$ cat src/rtl/instr_fetch.sv
// instr_fetch: small in-order fetch/decode front end.
// Fetches 8-bit instruction words from a combinational ROM and splits each word into opcode/register/immediate
// fields. It then offers the decoded instruction to the execute unit over a valid/ready handshake.
// Optional feature macro: FETCH_JUMP_EN.
//   When it is defined, opcode 10 is a jump: PC <= IR[3:0], and the jump is never issued.
//   When it is undefined (the default build), opcode 10 is a NOP that is never issued.
module instr_fetch #(
   parameter logic [3:0] START_ADDR = 4'd0
) (
   input  logic       clk,
   input  logic       rst,
   input  logic       start,
   output logic [3:0] rom_addr,
   input  logic [7:0] rom_data,
   output logic       issue_valid,
   input  logic       issue_ready,
   output logic [1:0] issue_op,
   output logic [1:0] issue_rd,
   output logic [1:0] issue_rs,
   output logic [3:0] issue_imm,
   output logic       halted,
   output logic       busy
);

   typedef enum logic [1:0] {
      IDLE  = 2'b00,
      FETCH = 2'b01,
      ISSUE = 2'b10,
      HALT  = 2'b11
   } FetchState;

   typedef enum logic [1:0] {
      OP_LDI  = 2'b00,
      OP_HALT = 2'b01,
      OP_JMP  = 2'b10,
      OP_ADD  = 2'b11
   } Opcode;

   FetchState state;
   FetchState nextState;
   logic [3:0] pc;
   logic [3:0] nextPc;
   logic [7:0] ir;
   logic       loadIr;
   Opcode      fetchOp;

   // The opcode decision in FETCH has to be made on the word arriving from the ROM this cycle,
   // not on IR, because IR only captures that word at the closing edge of the FETCH cycle.
   assign fetchOp = Opcode'(rom_data[7:6]);

   // The program counter drives the ROM directly, so the address is stable for the whole cycle.
   // The issue fields always show IR. Outside ISSUE they therefore keep the last fetched word,
   // and they read zero after reset.
   assign rom_addr  = pc;
   assign issue_op  = ir[7:6];
   assign issue_rd  = ir[5:4];
   assign issue_rs  = ir[3:2];
   assign issue_imm = ir[3:0];

   // State register. Reset is asynchronous, so a pending ISSUE is dropped immediately and not at the next edge.
   always_ff @(posedge clk or posedge rst) begin
      if (rst) begin
         state <= IDLE;
      end else begin
         state <= nextState;
      end
   end

   // Program counter and instruction register.
   // PC follows the next-PC decision every cycle.
   // IR only loads while a word is actually being fetched.
   always_ff @(posedge clk or posedge rst) begin
      if (rst) begin
         pc <= '0;
         ir <= '0;
      end else begin
         pc <= nextPc;
         if (loadIr) begin
            ir <= rom_data;
         end
      end
   end

   // Next-state and next-PC decisions.
   // start is honoured only from IDLE or HALT. In FETCH the incoming opcode chooses the next state:
   //   - HALT parks the front end, with PC already pointing past the halt word.
   //   - LDI and ADD go on to be issued.
   //   - Opcode 10 goes straight back to FETCH without being issued, either as a jump or as a NOP depending on the build.
   // ISSUE waits for the execute unit to take the instruction before fetching again.
   always_comb begin
      nextState = state;
      nextPc    = pc;
      loadIr    = 1'b0;
      case (state)
         IDLE, HALT: begin
            if (start) begin
               nextState = FETCH;
               nextPc    = START_ADDR;
            end
         end
         FETCH: begin
            loadIr = 1'b1;
            nextPc = pc + 4'd1;
            case (fetchOp)
               OP_HALT: begin
                  nextState = HALT;
               end
               OP_JMP: begin
`ifdef FETCH_JUMP_EN
                  nextPc = rom_data[3:0];
`endif
                  nextState = FETCH;
               end
               default: begin
                  nextState = ISSUE;
               end
            endcase
         end
         ISSUE: begin
            if (issue_ready) begin
               nextState = FETCH;
            end
         end
         default: begin
            nextState = IDLE;
         end
      endcase
   end

   // Status outputs decoded purely from the current state.
   // Neither start nor issue_ready can reach them combinationally.
   always_comb begin
      issue_valid = 1'b0;
      halted      = 1'b0;
      busy        = 1'b0;
      case (state)
         FETCH: begin
            busy = 1'b1;
         end
         ISSUE: begin
            issue_valid = 1'b1;
            busy        = 1'b1;
         end
         HALT: begin
            halted = 1'b1;
         end
         default: begin
            busy = 1'b0;
         end
      endcase
   end

endmodule

$ cat config.mk
export PLATFORM = ihp-sg13g2
export DESIGN_NAME = instr_fetch
export DESIGN_NICKNAME = d
export VERILOG_FILES = /design/src/rtl/instr_fetch.sv
export SDC_FILE = /design/constraint.sdc
export NUM_CORES = 1
export LEC_CHECK = 0
export BUFFER_PORTS_ARGS = -buffer_cell sg13g2_buf_2
export CELL_PAD_IN_SITES_DETAIL_PLACEMENT = 1
export CELL_PAD_IN_SITES_GLOBAL_PLACEMENT = 1
export CORE_AREA = 20 20 83 86
export DETAILED_ROUTE_END_ITERATION = 10
export DIE_AREA = 0 0 103 106
export PLACE_DENSITY_LB_ADDON = 0.05
export SYNTH_ARGS = -nofsm -noshare
export SYNTH_HDL_FRONTEND = slang
export SYNTH_SLANG_ARGS = --single-unit
$ cat constraint.sdc
create_clock -name clk -period 0.8 [get_ports clk]
set_input_delay 0.04 -clock clk [delete_from_list [all_inputs] [get_ports clk]]
set_output_delay 0.04 -clock clk [all_outputs]
set_load 0.005 [all_outputs]
$ cat ihp-sg13g2_excerpts/config.mk
# From ihp-sg13g2/config.mk (excerpt)
# The design's config.mk overrides what is set with ?=.
export DONT_USE_CELLS += \
sg13g2_lgcp_1 \
sg13g2_sighold \
sg13g2_slgcp_1 \
sg13g2_dfrbp_2
export IO_PLACER_V ?= Metal2
export IO_PLACER_H ?= Metal3
export CORE_MARGIN ?= 17.5
export PLACE_DENSITY ?= 0.65
export MIN_ROUTING_LAYER    ?= Metal2
export MAX_ROUTING_LAYER    ?= Metal5
$ cat ihp-sg13g2_excerpts/tech.lef
# From ihp-sg13g2/lef/sg13g2_tech.lef (excerpt)
LAYER Metal1
  TYPE ROUTING ;
  DIRECTION HORIZONTAL ;
  PITCH 0.42 ;
  WIDTH 0.16 ;
END Metal1
LAYER Metal2
  TYPE ROUTING ;
  DIRECTION VERTICAL ;
  PITCH 0.48 ;
  WIDTH 0.20 ;
END Metal2
LAYER Metal3
  TYPE ROUTING ;
  DIRECTION HORIZONTAL ;
  PITCH 0.42 ;
  WIDTH 0.20 ;
END Metal3
LAYER Metal4
  TYPE ROUTING ;
  DIRECTION VERTICAL ;
  PITCH 0.48 ;
  WIDTH 0.20 ;
END Metal4
LAYER Metal5
  TYPE ROUTING ;
  DIRECTION HORIZONTAL ;
  PITCH 0.42 ;
  WIDTH 0.20 ;
END Metal5
# From ihp-sg13g2/lef/sg13g2_stdcell.lef (excerpt)
SITE CoreSite
  CLASS CORE ;
  SIZE 0.48 BY 3.78 ;
END CoreSite
$ cat ihp-sg13g2_excerpts/setRC.tcl
# From ihp-sg13g2/setRC.tcl (excerpt)
# Resistance in kohm and capacitance in pF, per um of wire. Final timing uses extracted values instead.
set_layer_rc -layer Metal2 -resistance 2.53519E-03 -capacitance 1.69121E-04
set_layer_rc -layer Metal3 -resistance 1.54329E-03 -capacitance 1.82832E-04
set_layer_rc -layer Metal4 -resistance 6.31424E-04 -capacitance 1.66454E-04
set_layer_rc -layer Metal5 -resistance 6.84051E-04 -capacitance 8.57431E-05
set_wire_rc -signal -resistance 2.07259E-03 -capacitance 1.73072E-04
set_wire_rc -clock -resistance 2.48603E-03 -capacitance 1.44812E-04
$ cat ihp-sg13g2_excerpts/cells.lib
/* An excerpt, not the whole library; the values are those that the flow read. Cells: for some kinds
   of gate, the type with the most total area after synthesis of run 1. Some cells of the worst
   setup path after layout of run 1 are included. Some of that path's arcs have their delay table,
   with only the index points near the path's slews and loads. The other tables are samples, cut to
   their first index points. Other cells, attributes and tables are omitted. */
/* ihp-sg13g2/lib/sg13g2_stdcell_typ_1p20V_25C.lib */
library (sg13g2_stdcell_typ_1p20V_25C) {
  delay_model : table_lookup;
  capacitive_load_unit (1,pf);
  leakage_power_unit : "1pW";
  time_unit : "1ns";
  voltage_unit : "1V";
  input_threshold_pct_fall : 50;
  input_threshold_pct_rise : 50;
  nom_temperature : 25;
  nom_voltage : 1.2;
  output_threshold_pct_fall : 50;
  output_threshold_pct_rise : 50;
  slew_lower_threshold_pct_fall : 20;
  slew_lower_threshold_pct_rise : 20;
  slew_upper_threshold_pct_fall : 80;
  slew_upper_threshold_pct_rise : 80;
  operating_conditions (sg13g2_stdcell_typ_1p20V_25C) {
    process : 1;
    temperature : 25;
    voltage : 1.2;
  }
  lu_table_template (TIMING_DELAY_7x7ds1) {
    variable_1 : input_net_transition;
    variable_2 : total_output_net_capacitance;
  }
  power_lut_template (passive_POWER_7x1ds1) {
    variable_1 : input_transition_time;
  }
  cell (sg13g2_buf_2) {
    area : 9.072;
    pin (X) {
      direction : "output";
      function : "A";
      timing () {
        related_pin : "A";
        timing_sense : positive_unate;
        timing_type : combinational;
        cell_fall (TIMING_DELAY_7x7ds1) {
          index_1 ("0.0186, 0.0966");
          index_2 ("0.001, 0.0468");
          values ( \
            "0.0610477, 0.122568", \
            "0.0973287, 0.160149" \
          );
        }
      }
    }
    pin (A) {
      direction : "input";
      capacitance : 0.00261926;
      rise_capacitance : 0.002663;
      fall_capacitance : 0.00257552;
    }
  }
  cell (sg13g2_dfrbpq_1) {
    area : 48.9888;
    cell_leakage_power : 510.516;
    pin (Q) {
      direction : "output";
      function : "IQ";
    }
    pin (CLK) {
      direction : "input";
      capacitance : 0.00276968;
      rise_capacitance : 0.00296935;
      fall_capacitance : 0.00253673;
      internal_power () {
        rise_power (passive_POWER_7x1ds1) {
          index_1 ("0.0186, 0.0966, 0.174");
          values ( \
            "0.0110468, 0.0106605, 0.0106869" \
          );
        }
      }
    }
    pin (D) {
      direction : "input";
      capacitance : 0.00141962;
      rise_capacitance : 0.00140953;
      fall_capacitance : 0.00142972;
    }
    pin (RESET_B) {
      direction : "input";
      capacitance : 0.00508666;
      rise_capacitance : 0.00509659;
      fall_capacitance : 0.00507838;
    }
    ff (IQ,IQN) {
      clear : "RESET_B'";
      clocked_on : "CLK";
      next_state : "D";
    }
  }
  cell (sg13g2_dfrbpq_2) {
    area : 50.8032;
    pin (Q) {
      direction : "output";
      function : "IQ";
      timing () {
        related_pin : "CLK";
        timing_sense : non_unate;
        timing_type : rising_edge;
        cell_fall (TIMING_DELAY_7x7ds1) {
          index_1 ("0.0186, 0.0966, 0.174");
          index_2 ("0.001, 0.0468, 0.078");
          values ( \
            "0.166796, 0.229169, 0.264228", \
            "0.204373, 0.266674, 0.301771", \
            "0.229688, 0.291984, 0.327085" \
          );
        }
      }
    }
    pin (CLK) {
      direction : "input";
      capacitance : 0.00277906;
      rise_capacitance : 0.00297907;
      fall_capacitance : 0.00254571;
    }
    pin (D) {
      direction : "input";
      capacitance : 0.00142328;
      rise_capacitance : 0.00141333;
      fall_capacitance : 0.00143324;
    }
    pin (RESET_B) {
      direction : "input";
      capacitance : 0.00513072;
      rise_capacitance : 0.00514108;
      fall_capacitance : 0.00512209;
    }
    ff (IQ,IQN) {
      clear : "RESET_B'";
      clocked_on : "CLK";
      next_state : "D";
    }
  }
  cell (sg13g2_inv_4) {
    area : 10.8864;
    pin (Y) {
      direction : "output";
      function : "!(A)";
      timing () {
        related_pin : "A";
        timing_sense : negative_unate;
        timing_type : combinational;
        cell_rise (TIMING_DELAY_7x7ds1) {
          index_1 ("0.0186, 0.0966, 0.174");
          index_2 ("0.001, 0.0936");
          values ( \
            "0.01671, 0.0844096", \
            "0.031066, 0.126824", \
            "0.0379709, 0.16034" \
          );
        }
      }
    }
    pin (A) {
      direction : "input";
      capacitance : 0.0112211;
      rise_capacitance : 0.0114223;
      fall_capacitance : 0.0110198;
    }
  }
  cell (sg13g2_mux2_2) {
    area : 19.9584;
    cell_leakage_power : 309.292;
    pin (X) {
      direction : "output";
      function : "(!S*A0)+(S*A1)";
    }
    pin (A0) {
      direction : "input";
      capacitance : 0.00277208;
      rise_capacitance : 0.00281155;
      fall_capacitance : 0.0027326;
    }
    pin (A1) {
      direction : "input";
      capacitance : 0.00287527;
      rise_capacitance : 0.00291488;
      fall_capacitance : 0.00283566;
    }
    pin (S) {
      direction : "input";
      capacitance : 0.00504218;
      rise_capacitance : 0.0050886;
      fall_capacitance : 0.00499575;
    }
  }
  cell (sg13g2_or2_2) {
    area : 10.8864;
    pin (X) {
      direction : "output";
      function : "(A+B)";
      timing () {
        related_pin : "B";
        timing_sense : positive_unate;
        timing_type : combinational;
        cell_fall (TIMING_DELAY_7x7ds1) {
          index_1 ("0.0186, 0.0966");
          index_2 ("0.001, 0.0468");
          values ( \
            "0.114227, 0.192783", \
            "0.148559, 0.22736" \
          );
        }
      }
    }
    pin (A) {
      direction : "input";
      capacitance : 0.00245609;
      rise_capacitance : 0.00244437;
      fall_capacitance : 0.00246782;
    }
    pin (B) {
      direction : "input";
      capacitance : 0.00228363;
      rise_capacitance : 0.00233603;
      fall_capacitance : 0.00223122;
    }
  }
  cell (sg13g2_xnor2_1) {
    area : 14.5152;
    cell_leakage_power : 194.767;
    pin (Y) {
      direction : "output";
      function : "!(A^B)";
    }
    pin (A) {
      direction : "input";
      capacitance : 0.00562179;
      rise_capacitance : 0.00565498;
      fall_capacitance : 0.0055886;
    }
    pin (B) {
      direction : "input";
      capacitance : 0.00508831;
      rise_capacitance : 0.00510961;
      fall_capacitance : 0.00506701;
    }
  }
}
# Cells and area after synthesis of run 1, for the excerpt's cell types
synth_cell_usage:
  columns: ["cell", "n", "total_area_um2"]
  rows:
  - ["dfrbpq_1", 14, 685.8]
  - ["mux2_2", 5, 99.8]
  - ["xnor2_1", 3, 43.5]
  - ["inv_4", 1, 10.9]
  - ["or2_2", 1, 10.9]
  - ["types not in the excerpt (14)", 30, 315.6]
  - ["all cells", 54, 1166.5]

# Worst setup path after layout of run 1, arc by arc
# Loads are pin plus wire capacitance. Wire resistance can move a delay away from a plain table lookup.
layout_launch:
  path_type: "register to output"
  launch_clk_at_ns: 0.1754
layout_arcs:
  columns: ["cell", "pins", "edges", "wire_delay_in_ns", "input_transition_ns", "load_cap_pF", "arc_delay_ns"]
  rows:
  - ["dfrbpq_2", "CLK -> Q", "rise -> fall", 0.0000, 0.0793, 0.0214, 0.2237]
  - ["inv_4", "A -> Y", "fall -> rise", 0.0002, 0.0454, 0.0110, 0.0300]
  - ["nor2_2", "B -> Y", "rise -> fall", 0.0001, 0.0231, 0.0130, 0.0364]
  - ["buf_8", "A -> X", "fall -> fall", 0.0001, 0.0373, 0.0157, 0.0771]
  - ["or2_2", "B -> X", "fall -> fall", 0.0002, 0.0220, 0.0032, 0.1195]
  - ["buf_2", "A -> X", "fall -> fall", 0.0000, 0.0333, 0.0083, 0.0776]
layout_capture:
  t_arrival_ns: 0.7405
  t_required_ns: 0.7600
  path_slack_ns: 0.0195

==> flow_summary.toml, run 1 <==
[cells_and_area]
fin_nets = 106
stdcell_area_sq_mm = 0.001546
antenna_cells = 0
final-instance-count-excl-fill = 92
post_synthesis_to_final_layout_area_growth_pct = 32.50
share_of_post_route_cells_with_drive_strength_above_1_pct = 51.09

[place]
place_worst_setup_slack_ps = 18.96
numPortBuffers = 28
dp_cells = 86
globalplace.congestion = 0.5105
dp.final_hpwl_microns = 1910
place_area_sq_mm = 0.001452

[global_routing]
grt_pass1_wl_microns = 3664
globalRoute.totalOverflow = 0
number_of_antenna_violations_at_the_first_check_in_global_routing = 0
grt_max_degree = 8
number_of_global_route_vias_before_repair = 547
grt_usage_pct = 3.160

[yosys]
synth-seq-cells = 14
mappedNetlistNets = 66
yosys.cell_count.top_type = "sg13g2_dfrbpq_1"
yosys_most_used_dff = "sg13g2_dfrbpq_1"
synth_warnings = 1
syn-mean-instance-area_sq_um = 21.60
syn_inst = 54
netlist_area_sq_mm = 0.001167
synthTopCellsByArea = "sg13g2_dfrbpq_1 59%, sg13g2_mux2_2 8.6%, sg13g2_mux2_1 6.2%, sg13g2_xnor2_1 3.7%, sg13g2_a22oi_1 3.7%"
synth-seq-area-share_pct = 58.79
ys_types = 19
top_cell_type_s_share_of_synthesized_area_pct = 58.79
netlist.top_cell.by_area = "sg13g2_dfrbpq_1"
synth_top_cells_by_count = "14 x sg13g2_dfrbpq_1, 5 x sg13g2_mux2_2, 4 x sg13g2_a22oi_1, 4 x sg13g2_inv_1, 4 x sg13g2_mux2_1"

[timing]
timing.setup.tns_ps = 0
report.final.setup_viol = 0
worst_setup_margin_ps = 19.49
final-max-slew-violation-count = 0
fmaxAchievable_mhz = 1281
number_of_max_fanout_violations_in_the_final_report = 0
worst_slew_margin_rel_pct = 92.26
unrepaired_setup_endpoints_after_global_routing = "yes"
final.min_clock_period_ps = 780.5
layout_worst_path_cycle_share_pct = 97.56
worst_case_clock_skew_ps = 4.971
worst_slew_pin_slew_ps = 194.0
hold_viol_final = 0

[clock_tree]
cts-root-buf = "sg13g2_buf_2"
clk_path_buf_depth = 2
cts_inserted_buffers = 3
htree_num_levels = 1
clk-insertion-delay-late_ps = 180
cts_tree = "done"
clock-sinks = 14
clk_pin_slew_ps = 80
ctsHoldBuffers = 0

[routing]
route.final.wire_length_microns = 2328
wl_per_cell_microns = 25.30
initialDrtViolationCount = 14
route.detailed.vias_per_inst = 5.043
drt_pre_antenna_iters = 3
ant_nets = 0
num_vias = 464
detail_route.drc_violations = 0

[critical_path]
worst_path_largest_cell_delay_ps = 220
cp_top_family = "flip-flops"
worst_setup_path_end_kind = "output port"
timing.critical_path.required_ps = 760
slowest_stage = "sg13g2_dfrbpq_2"
buffers_inverters_on_critical_path = 3
crit_chain = "inv_4 -> nor2_2 -> buf_8 -> or2_2 -> buf_2"
setup.worst_path.start_class = "register"
timing.setup.critical_path_class = "reg2out"
critical_path_arrival_ps = 740
top_fanout_value_on_the_critical_path = 2

[outcome]
run_status = "completed"

[power_and_ir_drop]
finalPower_mw = 2.952
power.density_mw_per_mm2 = 1909
power.ir.vdd_worst_v = 0.01052
total_leakage_power_nw = 140.9

[floorplanning]
tap-cell-count = 0
top_level_ports = 29
dieArea_sq_mm = 0.01092
die_h_microns = 106
fp.dieW_microns = 103
floorplan.core_area_sq_mm = 0.003774
start_util_pct = 30.91
num_rows = 16

[worst_hold_path]
holdCritPathClass = "in2reg"

[run]
max_cap_violations = 0
==> state kept, by name (all words and copies together) (netlist names) <==
name	flops
ir	8
rom_addr	4
state	2
==> metrics by stage <==
stage | util, % | hold WS (ps)
floorplan | - | 169.1
global placement | 38.46 | 231.7
global route | 40.96 | 40.20
CTS | 40.14 | 43.52
detailed placement | 38.46 | 232.3
finish | 40.96 | 51.96
==> layer usage <==
metal / wire length (microns) / GRT usage [%] / up-vias / part of all wire (%)
Metal2: 1269 / 8.184 / 195 / 55
Metal3: 1058 / 4.937 / 0 / 45
Metal4: 0 / 0 / 0 / 0
Metal1: - / - / 269 / -
Metal5: 0 / 0 / - / 0
==> cells in the final DEF, fill, tap and decap left out <==
cell type         n
sg13g2_nand2_1    2
sg13g2_o21ai_1    3
sg13g2_xnor2_1    3
sg13g2_a21oi_2    1
sg13g2_dfrbpq_2   2
sg13g2_buf_1      6
sg13g2_buf_8      3
sg13g2_inv_1      4
sg13g2_xor2_1     1
sg13g2_mux2_2     5
sg13g2_nor2b_1    2
sg13g2_nor2_2     1
sg13g2_inv_4      1
sg13g2_and2_1     1
sg13g2_nand3_1    1
sg13g2_dfrbpq_1  12
sg13g2_or2_2      1
sg13g2_nand2b_1   2
sg13g2_buf_2     32
sg13g2_mux2_1     4
sg13g2_nor2b_2    1
sg13g2_a22oi_1    4
==> worst paths after layout <==
| path | start | endpoint | slack [ps] | depth (start not counted) |
|---|---|---|---|---|
| max reg2reg | state[0]$_DFFE_PP0P_ | ir[1]$_DFFE_PP0P_ | 30 | 5 |
| max in group asynchronous | rst | ir[1]$_DFFE_PP0P_ | 480 | 3 |
| min | rom_data[3] | ir[3]$_DFFE_PP0P_ | 50 | 2 |
| min reg2reg | ir[5]$_DFFE_PP0P_ | ir[5]$_DFFE_PP0P_ | 330 | 1 |
| max | state[0]$_DFFE_PP0P_ | busy | 20 | 5 |
| min in group asynchronous | rst | rom_addr[3]$_DFFE_PP0P_ | 290 | 3 |
==> power breakdown <==
part           switching [mW]  internal (mW)
Combinational           0.422          0.773
Clock                   0.137         0.0757
Sequential              0.147           1.40
==> kinds of logic (layout without fill, tap and decap cells) <==
kind of cell	after synthesis	after routing	synth area share, %
DFF	14	14	58.79
muxes	9	9	14.78
and+or+nand+nor	11	11	8.555
buffers and inverters	8	46	6.066
xor gates and xnor gates	4	4	4.977
AOI/OAI and AO/OA	8	8	6.831
==> final cells by class <==
| class | instances | area [sq um] |
|---|---|---|
| clock buffer | 3 | 27.22 |
| multi-input combinational | 32 | 419.1 |
| inverter | 5 | 32.66 |
| sequential | 14 | 689.5 |
| timing repair buffer | 38 | 377.4 |
| fill | 263 | 2228 |
==> repair_timing <==
item                       4_1_cts  5_1_grt
gates resized for setup          3        3
pin swaps                        0        2
setup endpoints to repair        4        9
setup buffers                    2        1
Note: power is estimated with default switching activity, not from simulation.
==> inputs of run 2 (changes only) <==
--- a/config.mk
+++ b/config.mk
@@ -12,6 +12,7 @@
 export DETAILED_ROUTE_END_ITERATION = 10
 export DIE_AREA = 0 0 103 106
 export PLACE_DENSITY_LB_ADDON = 0.05
+export RECOVER_POWER = 25
 export SYNTH_ARGS = -nofsm -noshare
 export SYNTH_HDL_FRONTEND = slang
 export SYNTH_SLANG_ARGS = --single-unit
==> constraint.sdc (replaced) <==
create_clock -name clk -period 0.8 [get_ports clk]
set_input_delay 0.04 -clock clk [delete_from_list [all_inputs] [get_ports clk]]
set_output_delay 0.04 -clock clk [all_outputs]
set_load 0.05 [all_outputs]
==> run 2 against run 1 <==
  * The flow now finishes with violations (negative setup slack)
  * Global-route usage rose by 0.11 points
  * Register-to-register slack worse by 30 ps
  * Via count up 4.3%
  * Cell area is 3.1% higher
  * Die area did not move
  * Count of clock-buffer cells in the layout up 1
  * Clock power grew 8%
  * Fmax shrank 2.5%
  * Sequential share of layout area is 0.98 points lower
  * Setup slack worse by 20 ps
  * Non-clock buffer count up 2
  * Critical endpoint is now ir[2]$_DFFE_PP0P_
==> flow_summary.toml, run 2 (synthesis gave the netlist of run 1 again) <==
[critical_path]
timing.setup.critical_path_class = "reg2reg"
critical_path_arrival_ps = 870
top_fanout_value_on_the_critical_path = 6
timing.critical_path.required_ps = 870
worst_setup_path_end_kind = "register"
ff2ff_path_depth = 5
setup.worst_path.start_class = "register"

[timing]
final.min_clock_period_ps = 800.6
final.hold.worst_slack_ps = 42.67
worst_slew_margin_rel_pct = 91.58
hold_viol_final = 0
worst_setup_margin_ps = -0.5760
number_of_max_fanout_violations_in_the_final_report = 0
report.final.setup_viol = 1
layout_worst_path_cycle_share_pct = 100.1
fmaxAchievable_mhz = 1249
worst_slew_pin_slew_ps = 211.1
final-max-slew-violation-count = 0
worst_case_clock_skew_ps = 4.161
unrepaired_setup_endpoints_after_global_routing = "yes"

[global_routing]
grt_pass1_wl_microns = 3751
number_of_global_route_vias_before_repair = 567
globalRoute.totalOverflow = 0
grt_max_degree = 9
number_of_antenna_violations_at_the_first_check_in_global_routing = 0
grt_usage_pct = 3.266

[place]
place_worst_setup_slack_ps = 46.39
numPortBuffers = 28
place_area_sq_mm = 0.001459
dp.final_hpwl_microns = 1923
globalplace.congestion = 0.5111

[cells_and_area]
final.fill_count = 271
fin_nets = 108
largest-register = "ir"
leading_cell_types_in_the_layout_fill_and_taps_excluded = "30 x sg13g2_buf_2, 9 x sg13g2_buf_1, 9 x sg13g2_dfrbpq_1"
multi_input_comb_area_sq_um = 419.1
antenna_cells = 0
sequential_standard_cell_area_sq_um = 694.9
final_core_util_pct = 42.21
stdcell_area_sq_mm = 0.001593
post_synthesis_to_final_layout_area_growth_pct = 36.55
largest_reg_flops = 8
final_common_cell = "sg13g2_buf_2"
share_of_post_route_cells_with_drive_strength_above_1_pct = 52.63

[floorplanning]
num_rows = 16
fp.dieW_microns = 103
start_util_pct = 30.91
dieArea_sq_mm = 0.01092
die_h_microns = 106
top_level_ports = 29
floorplan.core_area_sq_mm = 0.003774
tap-cell-count = 0

[power_and_ir_drop]
power.ir.vdd_worst_v = 0.01113
finalPower_mw = 3.743
power.density_mw_per_mm2 = 2349
cell_internal_pwr_mw = 2.363
pwr-share-seq_pct = 42.0
netSwitchingPower_mw = 1.380
p_comb_share_pct = 51.9
total_leakage_power_nw = 137.8
share_clk_of_total_power_pct = 6.2
power_switching_share_pct = 36.86

[outcome]
failing_checks = "negative setup slack"
run_status = "complete, but fails checks"

[routing]
detail_route.drc_violations = 0
ant_nets = 0
wl_per_cell_microns = 24.84
num_vias = 484
initialDrtViolationCount = 11
route.detailed.vias_per_inst = 5.095
drt_pre_antenna_iters = 3
route.final.wire_length_microns = 2360

[clock_tree]
clk_pin_slew_ps = 80
htree_num_levels = 1
cts_inserted_buffers = 3
clk-insertion-delay-late_ps = 180
cts-root-buf = "sg13g2_buf_2"
clock-sinks = 14
clk_path_buf_depth = 2
cts_tree = "done"

[worst_hold_path]
holdCritPathClass = "in2reg"
min_delay_path_depth = 2

[run]
max_cap_violations = 0
run 2: changes by cell type in the layout (fill, tap and decap cells not counted), sizes merged:
cell and delta:
buf +3
run 2: through the flow:
step           TNS, ps  cells
2_1_floorplan        0     54
3_3_place_gp         0     85
3_5_place_dp         0     85
4_1_cts         -5.913     95
5_1_grt         -139.7     95
6_report       -0.5760     95
run 2: worst paths after layout:
| check | startpoint | end | slack, ps |
|---|---|---|---|
| max in group asynchronous | rst | state[1]$_DFFE_PP0P_ | 480 |
| max reg2reg | state[0]$_DFFE_PP0P_ | ir[2]$_DFFE_PP0P_ | -0.6 |
| min reg2reg | ir[4]$_DFFE_PP0P_ | ir[4]$_DFFE_PP0P_ | 330 |
| min in group asynchronous | rst | ir[3]$_DFFE_PP0P_ | 280 |
| min | rom_data[5] | ir[5]$_DFFE_PP0P_ | 40 |
| max | state[0]$_DFFE_PP0P_ | ir[2]$_DFFE_PP0P_ | -0.6 |
run 2: repair_timing:
| item | 4_1_cts | 5_1_grt |
|---|---|---|
| hold buffers | 0 | 0 |
| setup buffers | 6 | 0 |
| setup endpoints to repair | 2 | 10 |
| pin swaps | 2 | 4 |
| gates cloned | 0 | 0 |
| gates resized for setup | 8 | 1 |
run 2: worst max-delay path, stage by stage, from the launching register on:
cell and delay, ps:
sg13g2_dfrbpq_2 230, sg13g2_inv_4 30, sg13g2_nor2_2 70, sg13g2_buf_8 80
sg13g2_buf_4 100, sg13g2_mux2_2 180
run 2: cell type report:
type	count	area share, %
clock buffers	4	2.164
inverters	5	2.050
flip-flops and latches	14	43.62
repair buffers	40	25.85
multi-input cells	32	26.31
run 2: power groups by stage:
stage | clock [mW] | combinational (mW) | sequential, mW
final | 0.231 | 1.94 | 1.57
after CTS | 0.244 | 1.94 | 1.57
after global routing | 0.263 | 2.06 | 1.60
after detailed placement | 0 | 1.76 | 1.58
after floorplan | 0 | 0.826 | 2.02
after global placement | 0 | 1.76 | 1.58
run 2: layer usage:
layer	vias up	share of wire, %	wire, microns	global-route usage [%]
Metal5	-	0	0	0
Metal3	0	45	1069	5.135
Metal2	213	55	1291	8.414
Metal4	0	0	0	0
Metal1	271	-	-	-
